This run uses the ASAP7 PDK with modified .lib files. The gates' delay, capacitance and power values were changed, so the results differ from those of the original ASAP7. The other PDK files (.lef, .gds, wire RC) are unchanged.

--- src/rtl/ringosc_freq_counter.sv ---
// ringosc_freq_counter: counts oscillator rising edges per gate window; define FREQ_HOLD_EN to defer publication to frame_sync
module ringosc_freq_counter #(
    parameter int GATE_CYCLES = 25000,
    parameter int CNT_W = 16
) (
    input  logic             clk_i,
    input  logic             reset_i,
    input  logic             ena_i,
    input  logic             osc_in_i,
    input  logic             frame_sync_i,
    output logic [CNT_W-1:0] count_o,
    output logic             count_valid_o,
    output logic             overflow_o
);
    localparam int GW = $clog2(GATE_CYCLES);
    typedef enum logic {WARMUP, RUN} state_t;
    state_t state_q;
    logic [2:0] sync_q;
    logic [GW-1:0] gate_q;
    logic [CNT_W-1:0] edge_q, edge_d;
    logic sat_q, sat_d, rise, wclose, full;
    assign rise = sync_q[1] & ~sync_q[2];
    assign wclose = gate_q == GW'(GATE_CYCLES - 1);
    assign full = &edge_q;
    assign edge_d = edge_q + CNT_W'(rise & ~full);
    assign sat_d = sat_q | (rise & full);
`ifdef FREQ_HOLD_EN
    logic pend_q;
    logic [CNT_W-1:0] pend_cnt_q;
    logic pend_ovf_q;
`else
    logic unused_frame_sync;
    assign unused_frame_sync = frame_sync_i;
`endif
    // three-stage synchronizer for the asynchronous oscillator tap
    always_ff @(posedge clk_i) begin
        sync_q <= reset_i ? '0 : {sync_q[1:0], osc_in_i};
    end
    // gate window, edge accumulation and result publication
    always_ff @(posedge clk_i) begin
        if (reset_i || !ena_i) begin
            gate_q <= '0;
            edge_q <= '0;
            sat_q <= 1'b0;
            state_q <= WARMUP;
            count_valid_o <= 1'b0;
            if (reset_i) begin
                count_o <= '0;
                overflow_o <= 1'b0;
            end
`ifdef FREQ_HOLD_EN
            pend_q <= 1'b0;
            pend_cnt_q <= '0;
            pend_ovf_q <= 1'b0;
`endif
        end else begin
            count_valid_o <= 1'b0;
            gate_q <= wclose ? '0 : gate_q + GW'(1);
            edge_q <= wclose ? '0 : edge_d;
            sat_q <= wclose ? 1'b0 : sat_d;
            if (wclose) state_q <= RUN;
`ifdef FREQ_HOLD_EN
            if (wclose && state_q == RUN) begin
                if (frame_sync_i) begin
                    count_o <= edge_d;
                    overflow_o <= sat_d;
                    count_valid_o <= 1'b1;
                    pend_q <= 1'b0;
                end else begin
                    pend_q <= 1'b1;
                    pend_cnt_q <= edge_d;
                    pend_ovf_q <= sat_d;
                end
            end else if (frame_sync_i && pend_q) begin
                count_o <= pend_cnt_q;
                overflow_o <= pend_ovf_q;
                count_valid_o <= 1'b1;
                pend_q <= 1'b0;
            end
`else
            if (wclose && state_q == RUN) begin
                count_o <= edge_d;
                overflow_o <= sat_d;
                count_valid_o <= 1'b1;
            end
`endif
        end
    end
endmodule

--- config.mk ---
export PLATFORM = asap7
export DESIGN_NAME = ringosc_freq_counter
export DESIGN_NICKNAME = d
export VERILOG_FILES = /design/src/rtl/ringosc_freq_counter.sv
export SDC_FILE = /design/constraint.sdc
export NUM_CORES = 1
export LEC_CHECK = 0
export BUFFER_PORTS_ARGS = -buffer_cell BUFx4_ASAP7_75t_R
export CAP_MARGIN = 20
export CORE_UTILIZATION = 45
export CORNER = WC
export CTS_CLUSTER_DIAMETER = 5
export DETAILED_ROUTE_END_ITERATION = 8
export PLACE_DENSITY_LB_ADDON = 0.25
export SYNTH_ARGS = -nofsm -noshare
export SYNTH_HDL_FRONTEND = slang
export SYNTH_SLANG_ARGS = --single-unit
export WC_NLDM_LIB_FILES = /design/modified/asap7sc7p5t_AO_RVT_SS_nldm_211120.lib /design/modified/asap7sc7p5t_INVBUF_RVT_SS_nldm_220122.lib /design/modified/asap7sc7p5t_OA_RVT_SS_nldm_211120.lib /design/modified/asap7sc7p5t_SIMPLE_RVT_SS_nldm_211120.lib /design/modified/asap7sc7p5t_SEQ_RVT_SS_nldm_220123.lib
--- constraint.sdc ---
# times in ps, capacitances in fF
create_clock -name clk_i -period 670 [get_ports clk_i]
set_input_delay 67 -clock clk_i [delete_from_list [all_inputs] [get_ports clk_i]]
set_output_delay 67 -clock clk_i [all_outputs]
set_load 1 [all_outputs]
--- asap7_excerpts/config.mk ---
# From asap7/config.mk (excerpt)
# A value set with ?= is a default, which the design's own settings replace.
export DONT_USE_CELLS          = *x1p*_ASAP7* *xp*_ASAP7*
export DONT_USE_CELLS          += SDF* ICG*
export MIN_ROUTING_LAYER       ?= M2
export MIN_CLK_ROUTING_LAYER   ?= M4
export MAX_ROUTING_LAYER       ?= M7
--- asap7_excerpts/tech.lef ---
# From asap7/lef/asap7_tech_1x_201209.lef (excerpt)
LAYER M1
  TYPE ROUTING ;
  DIRECTION VERTICAL ;
  PITCH 0.036 ;
  WIDTH 0.018 ;
END M1
LAYER M2
  TYPE ROUTING ;
  DIRECTION HORIZONTAL ;
  WIDTH 0.018 ;
  PITCH 0.045 0.036 ;
END M2
LAYER M3
  TYPE ROUTING ;
  DIRECTION VERTICAL ;
  PITCH 0.036 ;
  WIDTH 0.018 ;
END M3
LAYER M4
  TYPE ROUTING ;
  DIRECTION HORIZONTAL ;
  PITCH 0.048 ;
  WIDTH 0.024 ;
END M4
LAYER M5
  TYPE ROUTING ;
  DIRECTION VERTICAL ;
  PITCH 0.048 ;
  WIDTH 0.024 ;
END M5
LAYER M6
  TYPE ROUTING ;
  DIRECTION HORIZONTAL ;
  PITCH 0.064 ;
  WIDTH 0.032 ;
END M6
LAYER M7
  TYPE ROUTING ;
  DIRECTION VERTICAL ;
  PITCH 0.064 ;
  WIDTH 0.032 ;
  TYPE ROUTING ;
  DIRECTION VERTICAL ;
END M7
# From asap7/lef/asap7sc7p5t_28_R_1x_220121a.lef (excerpt)
SITE asap7sc7p5t
  CLASS CORE ;
  SIZE 0.054 BY 0.270 ;
END asap7sc7p5t
--- asap7_excerpts/setRC.tcl ---
# From asap7/setRC.tcl (excerpt)
# kohm/um and fF/um, for estimates until the routed wires are extracted.
set_layer_rc -layer M2 -resistance 4.62311E-02 -capacitance 1.84542E-01
set_layer_rc -layer M3 -resistance 3.63251E-02 -capacitance 1.53955E-01
set_layer_rc -layer M4 -resistance 2.03083E-02 -capacitance 1.89434E-01
set_layer_rc -layer M5 -resistance 1.93005E-02 -capacitance 1.71593E-01
set_layer_rc -layer M6 -resistance 1.18619E-02 -capacitance 1.76146E-01
set_layer_rc -layer M7 -resistance 1.25311E-02 -capacitance 1.47030E-01
set_wire_rc -signal -resistance 3.23151E-02 -capacitance 1.73323E-01
set_wire_rc -clock -resistance 5.13971E-02 -capacitance 1.44549E-01
--- asap7_excerpts/modified/cells.lib ---
/* modified .lib (not the original values) */
/* Excerpt of the modified library that the flow read. Cells: for some kinds of gate, the type with
   the most total area after synthesis (run 1). It also covers part of the worst setup path after
   synthesis (run 1). Some of that path's arcs have their delay table, with only the index points
   near the path's slews and loads. The other tables are samples, cut to their first index points.
   All files have the units and conditions of the first. Other cells, attributes and tables are
   omitted. */
/* /design/modified/asap7sc7p5t_AO_RVT_SS_nldm_211120.lib (modified) */
library (asap7sc7p5t_AO_RVT_SS_nldm_211120) {
  delay_model : table_lookup;
  capacitive_load_unit (1,ff);
  leakage_power_unit : "1pW";
  time_unit : "1ps";
  voltage_unit : "1V";
  input_threshold_pct_fall : 50;
  input_threshold_pct_rise : 50;
  nom_voltage : 0.63;
  output_threshold_pct_fall : 50;
  output_threshold_pct_rise : 50;
  slew_lower_threshold_pct_fall : 10;
  slew_lower_threshold_pct_rise : 10;
  slew_upper_threshold_pct_fall : 90;
  slew_upper_threshold_pct_rise : 90;
  lu_table_template (delay_template_7x7_x1) {
    variable_1 : input_net_transition;
    variable_2 : total_output_net_capacitance;
  }
  cell (AO22x1_ASAP7_75t_R) {
    area : 0.13122;
    leakage_power () {
      value : 1555.42;
    }
    pin (Y) {
      direction : output;
      function : "(A1 * A2) + (B1 * B2)";
      timing () {
        related_pin : "A1";
        timing_sense : positive_unate;
        timing_type : combinational;
        cell_rise (delay_template_7x7_x1) {
          index_1 ("5, 10");
          index_2 ("0.72, 1.44, 2.88");
          values ( \
            "34.3461, 40.7432, 52.0184", \
            "35.8746, 42.2712, 53.5432" \
          );
        }
      }
    }
    pin (A1) {
      direction : input;
      capacitance : 0.465536;
    }
    pin (A2) {
      direction : input;
      capacitance : 0.51011;
    }
    pin (B1) {
      direction : input;
      capacitance : 0.495545;
    }
    pin (B2) {
      direction : input;
      capacitance : 0.529811;
    }
  }
}
/* /design/modified/asap7sc7p5t_INVBUF_RVT_SS_nldm_220122.lib (modified) */
library (asap7sc7p5t_INVBUF_RVT_SS_nldm_211120) {
  lu_table_template (delay_template_7x7_x1) {
    variable_1 : input_net_transition;
    variable_2 : total_output_net_capacitance;
  }
  power_lut_template (power_template_7x7_x1) {
    variable_1 : input_transition_time;
    variable_2 : total_output_net_capacitance;
  }
  cell (BUFx2_ASAP7_75t_R) {
    area : 0.0729;
    leakage_power () {
      value : 1999.05;
    }
    pin (Y) {
      direction : output;
      function : "A";
      timing () {
        related_pin : "A";
        timing_sense : positive_unate;
        timing_type : combinational;
        cell_rise (delay_template_7x7_x1) {
          index_1 ("5, 10, 20");
          index_2 ("1.44, 2.88");
          values ( \
            "24.163, 29.4078", \
            "26.0412, 31.3093", \
            "29.598, 34.8187" \
          );
        }
      }
    }
    pin (A) {
      direction : input;
      capacitance : 0.683775;
    }
  }
  cell (INVx1_ASAP7_75t_R) {
    area : 0.04374;
    leakage_power () {
      value : 438.438;
    }
    pin (Y) {
      direction : output;
      function : "!A";
      timing () {
        related_pin : "A";
        timing_sense : negative_unate;
        timing_type : combinational;
        cell_rise (delay_template_7x7_x1) {
          index_1 ("5, 10");
          index_2 ("0.72, 1.44, 2.88");
          values ( \
            "12.0226, 17.6942, 28.8932", \
            "14.1637, 19.8744, 31.0862" \
          );
        }
      }
      internal_power () {
        related_pin : "A";
        rise_power (power_template_7x7_x1) {
          index_1 ("5, 10, 20");
          index_2 ("0.72, 1.44, 2.88");
          values ( \
            "0.125601, 0.12754, 0.128918", \
            "0.12201, 0.124774, 0.126399", \
            "0.117896, 0.119807, 0.121843" \
          );
        }
      }
    }
    pin (A) {
      direction : input;
      capacitance : 0.578766;
    }
  }
}
/* /design/modified/asap7sc7p5t_OA_RVT_SS_nldm_211120.lib (modified) */
library (asap7sc7p5t_OA_RVT_SS_nldm_211120) {
  lu_table_template (delay_template_7x7_x1) {
    variable_1 : input_net_transition;
    variable_2 : total_output_net_capacitance;
  }
  cell (OAI22x1_ASAP7_75t_R) {
    area : 0.1458;
    leakage_power () {
      value : 1758.66;
    }
    pin (Y) {
      direction : output;
      function : "(!A1 * !A2) + (!B1 * !B2)";
      timing () {
        related_pin : "A1";
        timing_sense : negative_unate;
        timing_type : combinational;
        cell_rise (delay_template_7x7_x1) {
          index_1 ("5, 10, 20");
          index_2 ("0.72, 1.44, 2.88");
          values ( \
            "14.9416, 19.5655, 28.6217", \
            "16.0994, 20.7735, 29.8971", \
            "18.3829, 23.0342, 32.2515" \
          );
        }
      }
    }
    pin (A1) {
      direction : input;
      capacitance : 0.946918;
    }
    pin (A2) {
      direction : input;
      capacitance : 1.0798;
    }
    pin (B1) {
      direction : input;
      capacitance : 0.864167;
    }
    pin (B2) {
      direction : input;
      capacitance : 0.996931;
    }
  }
}
/* /design/modified/asap7sc7p5t_SIMPLE_RVT_SS_nldm_211120.lib (modified) */
library (asap7sc7p5t_SIMPLE_RVT_SS_nldm_211120) {
  lu_table_template (delay_template_7x7_x1) {
    variable_1 : input_net_transition;
    variable_2 : total_output_net_capacitance;
  }
  power_lut_template (power_template_7x7_x1) {
    variable_1 : input_transition_time;
    variable_2 : total_output_net_capacitance;
  }
  cell (AND3x1_ASAP7_75t_R) {
    area : 0.08748;
    leakage_power () {
      value : 1281.63;
    }
    pin (Y) {
      direction : output;
      function : "(A * B * C)";
    }
    pin (A) {
      direction : input;
      capacitance : 0.592561;
    }
    pin (B) {
      direction : input;
      capacitance : 0.552024;
    }
    pin (C) {
      direction : input;
      capacitance : 0.55117;
    }
  }
  cell (AND3x2_ASAP7_75t_R) {
    area : 0.10206;
    pin (Y) {
      direction : output;
      function : "(A * B * C)";
      timing () {
        related_pin : "B";
        timing_sense : positive_unate;
        timing_type : combinational;
        cell_fall (delay_template_7x7_x1) {
          index_1 ("20, 40");
          index_2 ("1.44, 2.88, 5.76");
          values ( \
            "32.132, 36.7589, 44.8274", \
            "39.2913, 43.9618, 52.0645" \
          );
        }
      }
    }
    pin (A) {
      direction : input;
      capacitance : 0.591913;
    }
    pin (B) {
      direction : input;
      capacitance : 0.550241;
    }
    pin (C) {
      direction : input;
      capacitance : 0.5856;
    }
  }
  cell (NAND2x1_ASAP7_75t_R) {
    area : 0.08748;
    leakage_power () {
      value : 1030.1;
    }
    pin (Y) {
      direction : output;
      function : "(!A) + (!B)";
      timing () {
        related_pin : "A";
        timing_sense : negative_unate;
        timing_type : combinational;
        cell_rise (delay_template_7x7_x1) {
          index_1 ("5, 10");
          index_2 ("0.72, 1.44");
          values ( \
            "22.7953, 30.0233", \
            "25.2991, 32.5893" \
          );
        }
      }
    }
    pin (A) {
      direction : input;
      capacitance : 0.980393;
    }
    pin (B) {
      direction : input;
      capacitance : 0.979911;
    }
  }
  cell (NOR2x1_ASAP7_75t_R) {
    area : 0.08748;
    leakage_power () {
      value : 1568.93;
    }
    pin (Y) {
      direction : output;
      function : "(!A * !B)";
      timing () {
        related_pin : "A";
        timing_sense : negative_unate;
        timing_type : combinational;
        cell_rise (delay_template_7x7_x1) {
          index_1 ("5, 10");
          index_2 ("0.72, 1.44");
          values ( \
            "16.1759, 21.57", \
            "18.0691, 23.5032" \
          );
        }
      }
      internal_power () {
        related_pin : "B";
        rise_power (power_template_7x7_x1) {
          index_1 ("5, 10");
          index_2 ("0.72, 1.44, 2.88");
          values ( \
            "0.247107, 0.250703, 0.252678", \
            "0.240482, 0.244795, 0.248404" \
          );
        }
      }
    }
    pin (A) {
      direction : input;
      capacitance : 0.874391;
    }
    pin (B) {
      direction : input;
      capacitance : 0.888758;
    }
  }
  cell (OR3x1_ASAP7_75t_R) {
    area : 0.08748;
    pin (Y) {
      direction : output;
      function : "(A) + (B) + (C)";
      timing () {
        related_pin : "C";
        timing_sense : positive_unate;
        timing_type : combinational;
        cell_fall (delay_template_7x7_x1) {
          index_1 ("40, 80, 160");
          index_2 ("0.72, 1.44, 2.88, 5.76");
          values ( \
            "87.4326, 97.0828, 112.829, 139.987", \
            "97.7578, 107.785, 123.914, 151.335", \
            "111.922, 122.639, 139.592, 167.743" \
          );
        }
      }
    }
    pin (A) {
      direction : input;
      capacitance : 0.730408;
    }
    pin (B) {
      direction : input;
      capacitance : 0.679501;
    }
    pin (C) {
      direction : input;
      capacitance : 0.680194;
    }
  }
  cell (OR4x1_ASAP7_75t_R) {
    area : 0.10206;
    leakage_power () {
      value : 640.429;
    }
    pin (Y) {
      direction : output;
      function : "(A) + (B) + (C) + (D)";
    }
    pin (A) {
      direction : input;
      capacitance : 0.736804;
    }
    pin (B) {
      direction : input;
      capacitance : 0.67814;
    }
    pin (C) {
      direction : input;
      capacitance : 0.672784;
    }
    pin (D) {
      direction : input;
      capacitance : 0.698178;
    }
  }
  cell (OR4x2_ASAP7_75t_R) {
    area : 0.11664;
    pin (Y) {
      direction : output;
      function : "(A) + (B) + (C) + (D)";
      timing () {
        related_pin : "C";
        timing_sense : positive_unate;
        timing_type : combinational;
        cell_fall (delay_template_7x7_x1) {
          index_1 ("80, 160, 320");
          index_2 ("1.44, 2.88, 5.76");
          values ( \
            "144.762, 157.574, 177.485", \
            "163.318, 176.719, 197.51", \
            "192.936, 207.043, 228.811" \
          );
        }
      }
    }
    pin (A) {
      direction : input;
      capacitance : 0.734699;
    }
    pin (B) {
      direction : input;
      capacitance : 0.675331;
    }
    pin (C) {
      direction : input;
      capacitance : 0.672177;
    }
    pin (D) {
      direction : input;
      capacitance : 0.695969;
    }
  }
  cell (OR5x2_ASAP7_75t_R) {
    area : 0.13122;
    pin (Y) {
      direction : output;
      function : "(A) + (B) + (C) + (D) + (E)";
      timing () {
        related_pin : "A";
        timing_sense : positive_unate;
        timing_type : combinational;
        cell_fall (delay_template_7x7_x1) {
          index_1 ("20, 40, 80");
          index_2 ("1.44, 2.88, 5.76");
          values ( \
            "134.807, 149.087, 171.081", \
            "141.769, 156.019, 178.112", \
            "158.842, 172.835, 194.766" \
          );
        }
      }
    }
    pin (A) {
      direction : input;
      capacitance : 0.641563;
    }
    pin (B) {
      direction : input;
      capacitance : 0.574657;
    }
    pin (C) {
      direction : input;
      capacitance : 0.57246;
    }
    pin (D) {
      direction : input;
      capacitance : 0.575577;
    }
    pin (E) {
      direction : input;
      capacitance : 0.625793;
    }
  }
  cell (XNOR2x2_ASAP7_75t_R) {
    area : 0.16038;
    leakage_power () {
      value : 2984.76;
    }
    pin (Y) {
      direction : output;
      function : "(A * B) + (!A * !B)";
      timing () {
        related_pin : "A";
        timing_sense : positive_unate;
        timing_type : combinational;
        when : "B";
        cell_rise (delay_template_7x7_x1) {
          index_1 ("5, 10, 20");
          index_2 ("1.44, 2.88, 5.76");
          values ( \
            "42.5382, 50.3886, 63.9528", \
            "44.3036, 52.1568, 65.7223", \
            "47.7829, 55.6218, 69.1915" \
          );
        }
      }
    }
    pin (A) {
      direction : input;
      capacitance : 0.820994;
    }
    pin (B) {
      direction : input;
      capacitance : 0.7815;
    }
  }
}
/* /design/modified/asap7sc7p5t_SEQ_RVT_SS_nldm_220123.lib (modified) */
library (asap7sc7p5t_SEQ_RVT_SS_nldm_220123) {
  lu_table_template (delay_template_7x7) {
    variable_1 : input_net_transition;
    variable_2 : total_output_net_capacitance;
  }
  power_lut_template (passive_power_template_7x1) {
    variable_1 : input_transition_time;
  }
  cell (DFFHQNx1_ASAP7_75t_R) {
    area : 0.2916;
    leakage_power () {
      value : 1700.05;
    }
    pin (QN) {
      direction : output;
      function : "IQN";
      timing () {
        related_pin : "CLK";
        timing_sense : non_unate;
        timing_type : rising_edge;
        cell_fall (delay_template_7x7) {
          index_1 ("5, 10");
          index_2 ("2.88, 5.76, 11.52");
          values ( \
            "88.5228, 107.182, 137.757", \
            "90.3081, 108.972, 139.542" \
          );
        }
      }
    }
    pin (CLK) {
      direction : input;
      capacitance : 0.589562;
      internal_power () {
        when : "(!D * !QN)";
        fall_power (passive_power_template_7x1) {
          index_1 ("5, 10");
          values ( \
            "0.604745, 0.601927" \
          );
        }
      }
    }
    pin (D) {
      direction : input;
      capacitance : 0.692638;
    }
    ff (IQN,IQNN) {
      clocked_on : "CLK";
      next_state : "!D";
    }
  }
}
# results with the modified .lib
* After elaboration in Yosys (flattened, before gate mapping)
Index checks and enable logic that the tools add are counted.
** Storage, ports and cells
- Bits in registers :: 54
- Output and inout bits :: 18
** Operators by class
- Add/sub/neg operators :: 2
- Equality and inequality tests :: 2
- Mux-type cells :: 7
- Bitwise gates (word level) :: 6
- Reduce and logical (&&, ||, !) cells :: 7
** Operator list (count)
- 16-bit two-way mux :: 3
- 16-bit adder :: 1
- 1-bit by 16-bit bitwise AND with 16-bit output :: 1
- 1-bit NOT with 16-bit output :: 1
- 16-bit AND reduction :: 1
- 15-bit by 1-bit adder with 15-bit output (second input constant) :: 1
- 15-bit == test (second input constant) :: 1
- 1-bit two-way mux :: 4
- 1-bit bitwise AND :: 2
- 2-bit inequality test (second input constant) :: 1
- 2-bit AND reduction :: 1
- 2-bit nonzero test :: 1
- 2-bit OR reduction :: 1
- 1-bit logical AND :: 1
- 1-bit logical NOT :: 1
- 1-bit logical OR :: 1
- 1-bit NOT :: 1
- 1-bit bitwise OR :: 1

* Logic depth before layout (Yosys ltp)
Gate-level depths: netlist (run 1).
- Depth in word-level cells :: 6
- Gate-level depth with buffers :: 7
- Depth with buffers taken out :: 6

* Least setup slack after synthesis (run 1)
No wires, ideal clock.
- Kind :: register -> register
- Start point :: register gate_q[0]
- End point :: register gate_q[14]
- Arrival time :: 680.9 ps
- Required time :: 661.6 ps
- Path slack :: -19.3 ps
- Stages on the path, launching flop included :: 6
- Path through :: DFFHQNx1 > OR5x2 > OR4x2 > OR3x1 > OR3x1 > AND3x2
** On the way
- Longest elaborated chain between the ends :: 2
- Elaborated cells between the ends (all ways) :: 3
- Those cells by class :: 1 x add/sub; 1 x eq/ne; 1 x reduce/logical
** RTL lines
- start, declared :: line 19 : logic [GW-1:0] gate_q;
- start signal, assigned :: line 58 : gate_q <= wclose ? '0 : gate_q + GW'(1);
- parallel branches: the longest is 2 deep, another holds 15-bit by 1-bit adder with 15-bit output
Parallel ways; which one is timed is not known.
A chain may end at the register's enable or synchronous reset.

* Final worst setup path (run 1)
- Start point :: register gate_q[4]
- End point :: register gate_q[14]
Same word-level chain as after synthesis.

* The excerpt's cells in the synthesized netlist (run 1)
** Cells by type
- DFFHQNx1 :: count 54, area 15.746 µm²
- NOR2x1 :: count 21, area 1.837 µm²
- INVx1 :: count 37, area 1.618 µm²
- XNOR2x2 :: count 10, area 1.604 µm²
- AND3x1 :: count 17, area 1.487 µm²
- OAI22x1 :: count 8, area 1.166 µm²
- NAND2x1 :: count 12, area 1.050 µm²
- OR4x1 :: count 8, area 0.816 µm²
- AO22x1 :: count 6, area 0.787 µm²
- BUFx2 :: count 6, area 0.437 µm²
- OR3x1 :: count 5, area 0.437 µm²
- OR5x2 :: count 2, area 0.262 µm²
- OR4x2 :: count 1, area 0.117 µm²
- AND3x2 :: count 1, area 0.102 µm²
- other types (14) :: count 52, area 5.701 µm²
- all cells :: count 240, area 33.170 µm²

* Worst setup path after synthesis (run 1), arc by arc
No wires, ideal clock.
** Start of the path
- Kind :: register -> register
- Clock arrival at the launching flip-flop :: 0.0 ps
** Arcs
- DFFHQNx1 :: timing arc CLK -> QN, edge in and out rise -> fall, input transition 0.0 ps, load 4.90 fF, arc delay 99.8 ps
- OR5x2 :: timing arc A -> Y, edge in and out fall -> fall, input transition 72.2 ps, load 4.06 fF, arc delay 178.6 ps
- OR4x2 :: timing arc C -> Y, edge in and out fall -> fall, input transition 83.6 ps, load 2.85 fF, arc delay 158.1 ps
- OR3x1 :: timing arc C -> Y, edge in and out fall -> fall, input transition 63.5 ps, load 2.76 fF, arc delay 118.1 ps
- OR3x1 :: timing arc C -> Y, edge in and out fall -> fall, input transition 69.0 ps, load 0.54 fF, arc delay 92.4 ps
- AND3x2 :: timing arc B -> Y, edge in and out fall -> fall, input transition 31.7 ps, load 0.68 fF, arc delay 33.9 ps
** End of the path
- Arrival time :: 680.9 ps
- Required time :: 661.6 ps
- Path slack :: -19.3 ps

# results with the modified .lib
==> run metrics, run 1 <==
outcome=completed; Pins Over Slew Limit=0; Total GRT Usage=0.0571; Pwr Density=3690 mW/mm^2; mapped cell area=33.2 um^2; required time of the critical path=756 ps; final wirelength=490 um; drt pass-1 iters=4; largest net degree at the start of global routing=20; NetSw=0.0306 mW; min cycle time layout=646 ps; Layout area overhead=15.3%; count of yosys warnings during synthesis=1; worst setup margin=24.4 ps; setup TNS=0 ps; GP Congestion=0.542; Worst Max-Slew Pin Slew=190 ps; ys async rst share=0; Hold Crit Class=in -> reg; number of max-cap violations=0; Setup crit end kind=flop; I/O pins=23; max frequency=1550 MHz; Clk pin slew, worst setup/hold paths=89 ps; Internal=0.110 mW; WS Path Type=reg -> reg; Synth Net Count=245; Vias/cell=6.11; area leader, netlist=DFFHQNx1; Register Area=15.7 um^2; multi-input logic area=15.4 um^2; Seq/Total Area, Yosys=0.475; Leakage=398 nW; Num Clock Sinks=54; post-route ant nets=0; Sw Ratio=0.216; startpoint types=flop; routed via count=2071; row cnt=31; Worst Path Buf+Inv=1; Relative slew margins=0.405; clk buf depth=2; port buffer count=21; CTS tree=done; CP Max Fanout=3; logic gate share of total power=0.030; Primary FF master, synth=DFFHQNx1; RSZ-0062 raised after global routing=no; Yosys cell types=28; Die X=10.6 um; WL/cell=1.45 um; Die H=10.6 um; total gr overflow=0; CP max stage cell=OR5x2; sequential power share=0.715; Clock power frac=0.255; vias in the first global route=2038; Yosys top cell area share=0.475; share of post-route cells with drive strength above 1=0.289; Post-Route Skew=13.7 ps; clock buffer count from CTS=5; arrival time of the worst setup path=732 ps; Final Hold Viols=0; setup slack after placement=21.9 ps; drc violations=0; first-pass GRT wire length=835 um; final core occ=0.536; Critical Path Max Stage Delay=172 ps; CP cell instances=OR5x2 -> OR4x2 -> OR3x1 -> BUFx2 -> OAI21x1 -> AND3x2; post-DP HPWL=369 um; # diodes=0; Final nets=281; CP top delay family=simple AND/OR/NAND/NOR gates; full die area=112 um^2; largest cells by area after synthesis=DFFHQNx1 47%, NOR2x1 5.5%, INVx1 4.9%, XNOR2x2 4.8%, AND3x1 4.5%; Fin Hold WS=11.2 ps; number of DRC markers in iteration 0=72; Clock Latency Late Sink=97 ps; post-synthesis sequential element count=54; setup violators final=0; syn_area_per_cell=0.138 um^2; Peak supply drop=0.00111 V; cells after synthesis=240; Root Buffer=BUFx2; final worst path period share=0.964; Pwr Total=0.141 mW; fillcell total=367; initial core utilization=0.464; core area=71.4 um^2; H-tree Lvls=2
## synthesized netlist by cell type (all sizes together), types with 6 or more instances
library cell	number
AND4	8
OR4	9
NOR2	21
BUF	6
NAND2	12
XNOR2	10
AND2	11
OAI22	8
OR2	7
DFFHQN	54
INV	37
AO22	6
AND3	18
## flip-flops by register name, indices dropped and copies added (netlist names)
name	cells
count_o	16
edge_q	16
gate_q	15
sync_q	3
count_valid_o	1
overflow_o	1
sat_q	1
state_q	1
## stage by stage
stage,cells,cell area [um^2]
finish,339,38.2
CTS,338,38.2
global route,339,38.2
floorplan,240,33.2
global placement,328,37.5
detailed placement,328,37.5
## cell families (layout without fill, tap and decap cells)
group	count (synthesis)	count (layout)	synth area share
AO/OA/AOI/OAI	27	27	0.101
XOR/XNOR	15	15	0.0725
buffers and inverters	43	80	0.0620
flip-flops	54	54	0.475
AND/OR/NAND/NOR	101	101	0.290
## cell usage in the layout, fill, tap and decap left out, types with 4 or more instances in the layout
master	Yosys	routed
INVx1	37	38
OR2x2	5	5
BUFx2	6	19
OR4x1	8	8
BUFx4	0	21
XOR2x2	5	5
AO21x1	4	4
AND3x1	17	17
DFFHQNx1	54	54
XNOR2x2	10	10
NAND2x1	12	12
NOR2x1	21	21
OAI22x1	8	8
AO22x1	6	6
OAI21x1	4	4
OR3x1	5	5
AND4x1	8	8
AND2x2	11	11
## layout make-up
| cell class | instances | area share |
|---|---|---|
| clock buffers | 5 | 0.00953 |
| clock inverters | 3 | 0.00457 |
| inverters | 37 | 0.0423 |
| multi-input cells | 143 | 0.402 |
| flip-flops and latches | 54 | 0.412 |
| well taps | 62 | 0.0473 |
| repair buffers | 35 | 0.0827 |
## routing by layer
metal  track usage  routed length [um]  vias to the layer above  part of all wire
M1               -                   -                      874                 -
M2           0.116                 202                     1129              0.41
M3           0.124                 255                       50              0.52
M4          0.0214                  22                       18             0.045
M5          0.0140                  10                        0             0.020
M6               0                   0                        0                 0
M7               0                   0                        -                 0
## final timing paths
kind | from | to | slack (ps) | cells after the start
worst max-delay path | gate_q[4]$_SDFF_PP0_ | gate_q[14]$_SDFF_PP0_ | 24 | 6
worst min-delay path | reset_i | sync_q[1]$_SDFF_PP0_ | 11 | 3
worst max register to register | gate_q[4]$_SDFF_PP0_ | gate_q[14]$_SDFF_PP0_ | 24 | 6
worst min register to register | sync_q[0]$_SDFF_PP0_ | sync_q[1]$_SDFF_PP0_ | 71 | 1
## power by group through the flow
stage | Clock, mW | Combinational, mW | Sequential (mW)
after floorplan | 0 | 0.00296 | 0.105
after global placement | 0 | 0.00406 | 0.105
after detailed placement | 0 | 0.00409 | 0.105
after CTS | 0.0363 | 0.00426 | 0.101
after global routing | 0.0384 | 0.00445 | 0.101
final | 0.0360 | 0.00424 | 0.101
## repair_timing
action                                 4_1_cts  5_1_grt
setup endpoints to repair                    0        1
resized for setup                            0        0
endpoints found under the hold margin        3        0
hold buffers                                 2        0
setup buffers                                0        1
## worst register-to-register path: cells and delay by family (launching register included)
family,cells,stage delay (ps)
AO/OA/AOI/OAI,1,18
AND/OR/NAND/NOR,4,469
buffers and inverters,1,47
flip-flops,1,100
(Power assumes the default switching activity.)
==> run 2: changes to the inputs <==
Settings changed: ABC_AREA set to 1.
# results with the modified .lib
==> run metrics, run 2 <==
outcome=completed; vias in the first global route=2182; Resize count post-CTS=0; share of post-route cells with drive strength above 1=0.223; Primary FF master, synth=DFFHQNx1; Most common cell on crit path=AND3x1; DP Area=41.4 um^2; CP Max Fanout=9; hold-critical path depth=3; r2r setup slk=102 ps; RSZ-0062 raised after global routing=no; Worst Max-Slew Pin Slew=182 ps; H-tree Lvls=2; Root Buffer=BUFx2; Total GRT Usage=0.0554; Reg-to-Reg Start=gate_q[7]$_SDFF_PP0_; max frequency=1760 MHz; full die area=124 um^2; CP top delay family=simple AND/OR/NAND/NOR gates; clk buf depth=2; largest cells by area after synthesis=DFFHQNx1 42%, OAI21x1 11%, NOR2x1 9.1%, INVx1 8.4%, AND3x1 5.6%; post-synthesis sequential element count=54; worst setup margin=102 ps; Final nets=341; largest net degree at the start of global routing=26; setup violators final=0; setup TNS=0 ps; simple logic cell fraction of the synthesized area=0.287; setup slack after placement=120 ps; CP cell instances=INVx1 -> AND4x1 -> AND3x1 -> AND2x2 -> AND3x1 -> INVx2 -> OAI22x1; post-DP HPWL=396 um; GP Congestion=0.529; Final Hold Viols=0; first-pass GRT wire length=897 um; clock buffer count from CTS=5; Relative slew margins=0.432; arrival time of the worst setup path=638 ps; adder-cell share of the synthesized area=0; count of yosys warnings during synthesis=1; fin area=42.0 um^2; worst reg2reg path depth=7; Hold Startpoint=reset_i; drt pass-1 iters=2; required time of the critical path=739 ps; cells after synthesis=308; largest registers=count_o (16), edge_q (16), gate_q (15); xor and xnor area share after synthesis=0.0175; Peak supply drop=0.000884 V; Reg-to-Reg End=count_o[4]$_SDFFCE_PP0P_; most frequent cells after synthesis=72 x INVx1, 54 x DFFHQNx1, 39 x NOR2x1, 34 x OAI21x1, 24 x AND3x1; Num Clock Sinks=54; I/O pins=23; Worst Hold Path EP=sync_q[2]$_SDFF_PP0_; routed via count=2301; Worst Path Buf+Inv=2; Layout area overhead=12.3%; top-count cell post-synth=INVx1; min cycle time layout=568 ps; CP max stage cell=AND3x1; Yosys top cell area share=0.421; Synth Net Count=313; WL/cell=1.30 um; startpoint types=flop; area leader, netlist=DFFHQNx1; CTS tree=done; final wirelength=522 um; syn_area_per_cell=0.122 um^2; port buffer count=21; Pins Over Slew Limit=0; Post-Route Skew=12.4 ps; Compound-Gate Fraction of Synth Area=0.178; Pwr Density=3380 mW/mm^2; commonest non-fill, non-tap cell in the layout=INVx1; ys async rst share=0; final worst path period share=0.848; row cnt=33; commonest cells after routing, fill and taps aside=74 x INVx1, 54 x DFFHQNx1, 39 x NOR2x1, 34 x OAI21x1, 24 x AND3x1; Leakage=443 nW; Die H=11.1 um; number of max-cap violations=0; largest family of logic cells by synthesized area=simple AND/OR/NAND/NOR gates; Seq/Total Area, Yosys=0.421; Clock Latency Late Sink=97 ps; total gr overflow=0; Clk pin slew, worst setup/hold paths=87 ps; Critical Path Max Stage Delay=115 ps; drc violations=0; Vias/cell=5.71; WS Path Type=reg -> reg; Die X=11.1 um; core area=80.8 um^2; initial core utilization=0.463; Yosys cell types=27; mapped cell area=37.4 um^2; Setup crit end kind=flop; # diodes=0; Hold Crit Class=in -> reg; number of DRC markers in iteration 0=36; post-route ant nets=0
## run 2: cells by family (layout without fill, tap and decap cells)
kind of cell	Yosys count	in the layout
AO/OA/AOI/OAI	59	59
XOR/XNOR	4	4
buffers and inverters	79	108
flip-flops	54	54
AND/OR/NAND/NOR	112	112
## run 2: report_power, final
group / leakage [nW] / internal, mW / switching [mW]
clock network: 6.31 / 0.00805 / 0.0279
registers: 73.6 / 0.101 / 0.000306
logic: 363 / 0.00175 / 0.00273
## run 2: cell type report
class	instances	area (um^2)
Sequential cell	54	15.7
Clock inverter	3	0.175
Timing Repair Buffer	24	2.38
Tap cell	66	1.92
Clock buffer	5	0.365
Inverter	76	3.38
Fill cell	461	38.8
Multi-Input combinational cell	175	18.1
## run 2: worst reg2reg max path, delay by kind of cell (launching register included)
family	cells	stage delay [ps]
AOI/OAI and AO/OA	1	41
buffers and inverters	2	141
DFF	1	107
and+or+nand+nor	4	251
## run 2: per-stage QoR
step	util	cells	hold slack (ps)	power, mW
after global routing	0.520	403	4.34	0.146
after CTS	0.520	403	7.13	0.143
after global placement	0.512	393	74.7	0.110
after detailed placement	0.512	393	74.5	0.110
after floorplan	-	308	62.6	0.109
final	0.520	403	9.07	0.142
## run 2: worst max path at each step
stage                               end  cells past startpoint                  start  slack [ps]
3_5_place_dp   count_o[4]$_SDFFCE_PP0P_                      7   gate_q[7]$_SDFF_PP0_         120
3_3_place_gp   count_o[4]$_SDFFCE_PP0P_                      7   gate_q[7]$_SDFF_PP0_         126
2_1_floorplan      edge_q[3]$_SDFF_PP0_                      8  edge_q[12]$_SDFF_PP0_         183
4_1_cts        count_o[4]$_SDFFCE_PP0P_                      7   gate_q[7]$_SDFF_PP0_         100
5_1_grt        count_o[4]$_SDFFCE_PP0P_                      7   gate_q[7]$_SDFF_PP0_          77
6_report       count_o[4]$_SDFFCE_PP0P_                      7   gate_q[7]$_SDFF_PP0_         102
## run 2: layer usage
| metal | global-route usage | part of all wire | wire length, um |
|---|---|---|---|
| M7 | 0 | 0 | 0 |
| M2 | 0.122 | 0.44 | 229 |
| M5 | 0.0146 | 0.023 | 12 |
| M6 | 0 | 0 | 0 |
| M3 | 0.114 | 0.48 | 253 |
| M4 | 0.0180 | 0.052 | 27 |
## run 2: timing repair
action                                  4_1_cts  5_1_grt
endpoints found under the setup margin        0        0
hold buffers                                  2        0
endpoints found under the hold margin         3        0
setup buffers                                 0        0
==> run 3: changes to the inputs <==
Settings changed: ABC_AREA 1 to 0.
Clock period 670 ps to 478 ps, I/O delays scaled along.
# results with the modified .lib
==> run metrics, run 3 (same netlist as run 1, synthesis figures left out) <==
outcome=finished, violations left; failing checks=setup timing; commonest cells after routing, fill and taps aside=54 x DFFHQNx1, 52 x BUFx2, 36 x INVx1, 21 x NOR2x1, 21 x BUFx4; max frequency=1540 MHz; arrival time of the worst setup path=731 ps; core area=71.4 um^2; final wirelength=547 um; Sw Ratio=0.198; CP Max Fanout=4; routed via count=2267; startpoint types=flop; Post-Route Skew=15.1 ps; commonest non-fill, non-tap cell in the layout=DFFHQNx1; largest net degree at the start of global routing=20; H-tree Lvls=2; Die X=10.6 um; Pins Over Slew Limit=0; number of max-cap violations=0; setup violators final=42; RSZ-0062 raised after global routing=yes; M2 wire length=222 um; Internal=0.191 mW; sequential power share=0.595; Clock power frac=0.375; M4 WL post-DR=28 um; placed insts=364; full die area=112 um^2; logic gate share of total power=0.030; vias in the first global route=2143; Final nets=325; Highest Signal Layer=M5; largest registers=count_o (16), edge_q (16), gate_q (15); WL/cell=1.43 um; Num Clock Sinks=54; Pwr Density=5520 mW/mm^2; Root Buffer=BUFx2; I/O pins=23; M3 wire length=285 um; fillcell total=356; row cnt=31; clk buf depth=2; final core occ=0.605; r2r setup slk=-171 ps; Reg-to-Reg End=gate_q[14]$_SDFF_PP0_; drt pass-1 iters=3; min cycle time layout=649 ps; Worst Max-Slew Pin Slew=165 ps; post-DP HPWL=411 um; Setup crit end kind=flop; worst setup path end=gate_q[14]$_SDFF_PP0_; final worst path period share=1.36; first-pass GRT wire length=936 um; Reg-to-Reg Start=gate_q[4]$_SDFF_PP0_; Fin Hold WS=10.8 ps; DP Area=40.8 um^2; worst reg2reg path depth=6; Layout area overhead=30.2%; Clock Latency Late Sink=103 ps; Final Hold Viols=0; Die H=10.6 um; Leakage=511 nW; WS Path Type=reg -> reg; Total GRT Usage=0.0646; setup slack after placement=-178 ps; Vias/cell=5.92; fin area=43.2 um^2; Peak supply drop=0.00202 V; clock buffer count from CTS=5; port buffer count=21; drc violations=0; total gr overflow=0; initial core utilization=0.464; CTS tree=done; Non-Filler Instances=383; post-route ant nets=0; Worst Setup SP=gate_q[4]$_SDFF_PP0_; GP Congestion=0.543; worst setup margin=-171 ps; Hold Crit Class=in -> reg; Relative slew margins=0.486; Clk pin slew, worst setup/hold paths=94 ps; share of post-route cells with drive strength above 1=0.405; # diodes=0; required time of the critical path=560 ps; number of DRC markers in iteration 0=26; NetSw=0.0472 mW
-- run 3: changes by cell type in the layout (fill, tap and decap cells not counted), moves of 6 or more --
cell	before	now
AOI21x1	8	2
BUFx3	1	8
OAI21x1	34	4
XNOR2x2	0	10
AND2x2	23	10
AND3x1	24	17
BUFx2	7	52
NOR2x1	39	21
OR4x1	0	8
INVx1	74	36
-- run 3: power by group through the flow --
stage | combinational [mW] | sequential, mW | clock, mW
2_1_floorplan | 0.00407 | 0.147 | 0
3_3_place_gp | 0.00652 | 0.147 | 0
3_5_place_dp | 0.00655 | 0.147 | 0
4_1_cts | 0.00724 | 0.142 | 0.0896
5_1_grt | 0.00754 | 0.142 | 0.0926
6_report | 0.00723 | 0.142 | 0.0892
-- run 3: layout make-up --
cell class	count	area (um^2)	share of cell area
timing repair buffer	79	6.71	0.155
sequential	54	15.7	0.365
clock inverter	1	0.0875	0.00203
inverter	37	1.65	0.0381
clock buffer	7	1.24	0.0287
tap	62	1.81	0.0419
multi-input combinational	143	16.0	0.369
-- run 3: worst min path at each step --
stage,from,end,slack (ps),cells after the start
2_1_floorplan,reset_i,sync_q[1]$_SDFF_PP0_,43,1
3_3_place_gp,sync_q[0]$_SDFF_PP0_,sync_q[1]$_SDFF_PP0_,74,1
3_5_place_dp,sync_q[0]$_SDFF_PP0_,sync_q[1]$_SDFF_PP0_,75,1
4_1_cts,reset_i,sync_q[1]$_SDFF_PP0_,8,4
5_1_grt,reset_i,sync_q[1]$_SDFF_PP0_,8,4
6_report,reset_i,sync_q[2]$_SDFF_PP0_,11,4
-- run 3: metal layers --
layer,global-route usage,up-vias
M7,0,-
M6,0,0
M5,0.0166,0
M4,0.0210,20
M3,0.140,77
M2,0.133,1208
M1,-,962
-- run 3: worst max-delay path, cell delays in order, from the launching register on --
cell	delay, ps
DFFHQNx1	100
OR5x2	165
OR4x2	141
OR3x1	117
BUFx2	48
OAI21x1	16
AND3x2	44
-- run 3: through the flow --
step / power, mW / TNS, ps
after floorplan: 0.151 / -3074
after global placement: 0.154 / -3508
after detailed placement: 0.154 / -3556
after CTS: 0.239 / -3890
after global routing: 0.242 / -4471
final: 0.238 / -3805
-- run 3: repair_timing --
| item | in CTS | in global routing |
|---|---|---|
| setup endpoints to repair | 45 | 42 |
| resized for setup | 7 | 3 |
| cloned | 0 | 0 |
| hold endpoints to repair | 3 | 0 |
| setup buffers | 4 | 5 |
| pin swaps | 10 | 10 |
| hold buffers | 4 | 0 |
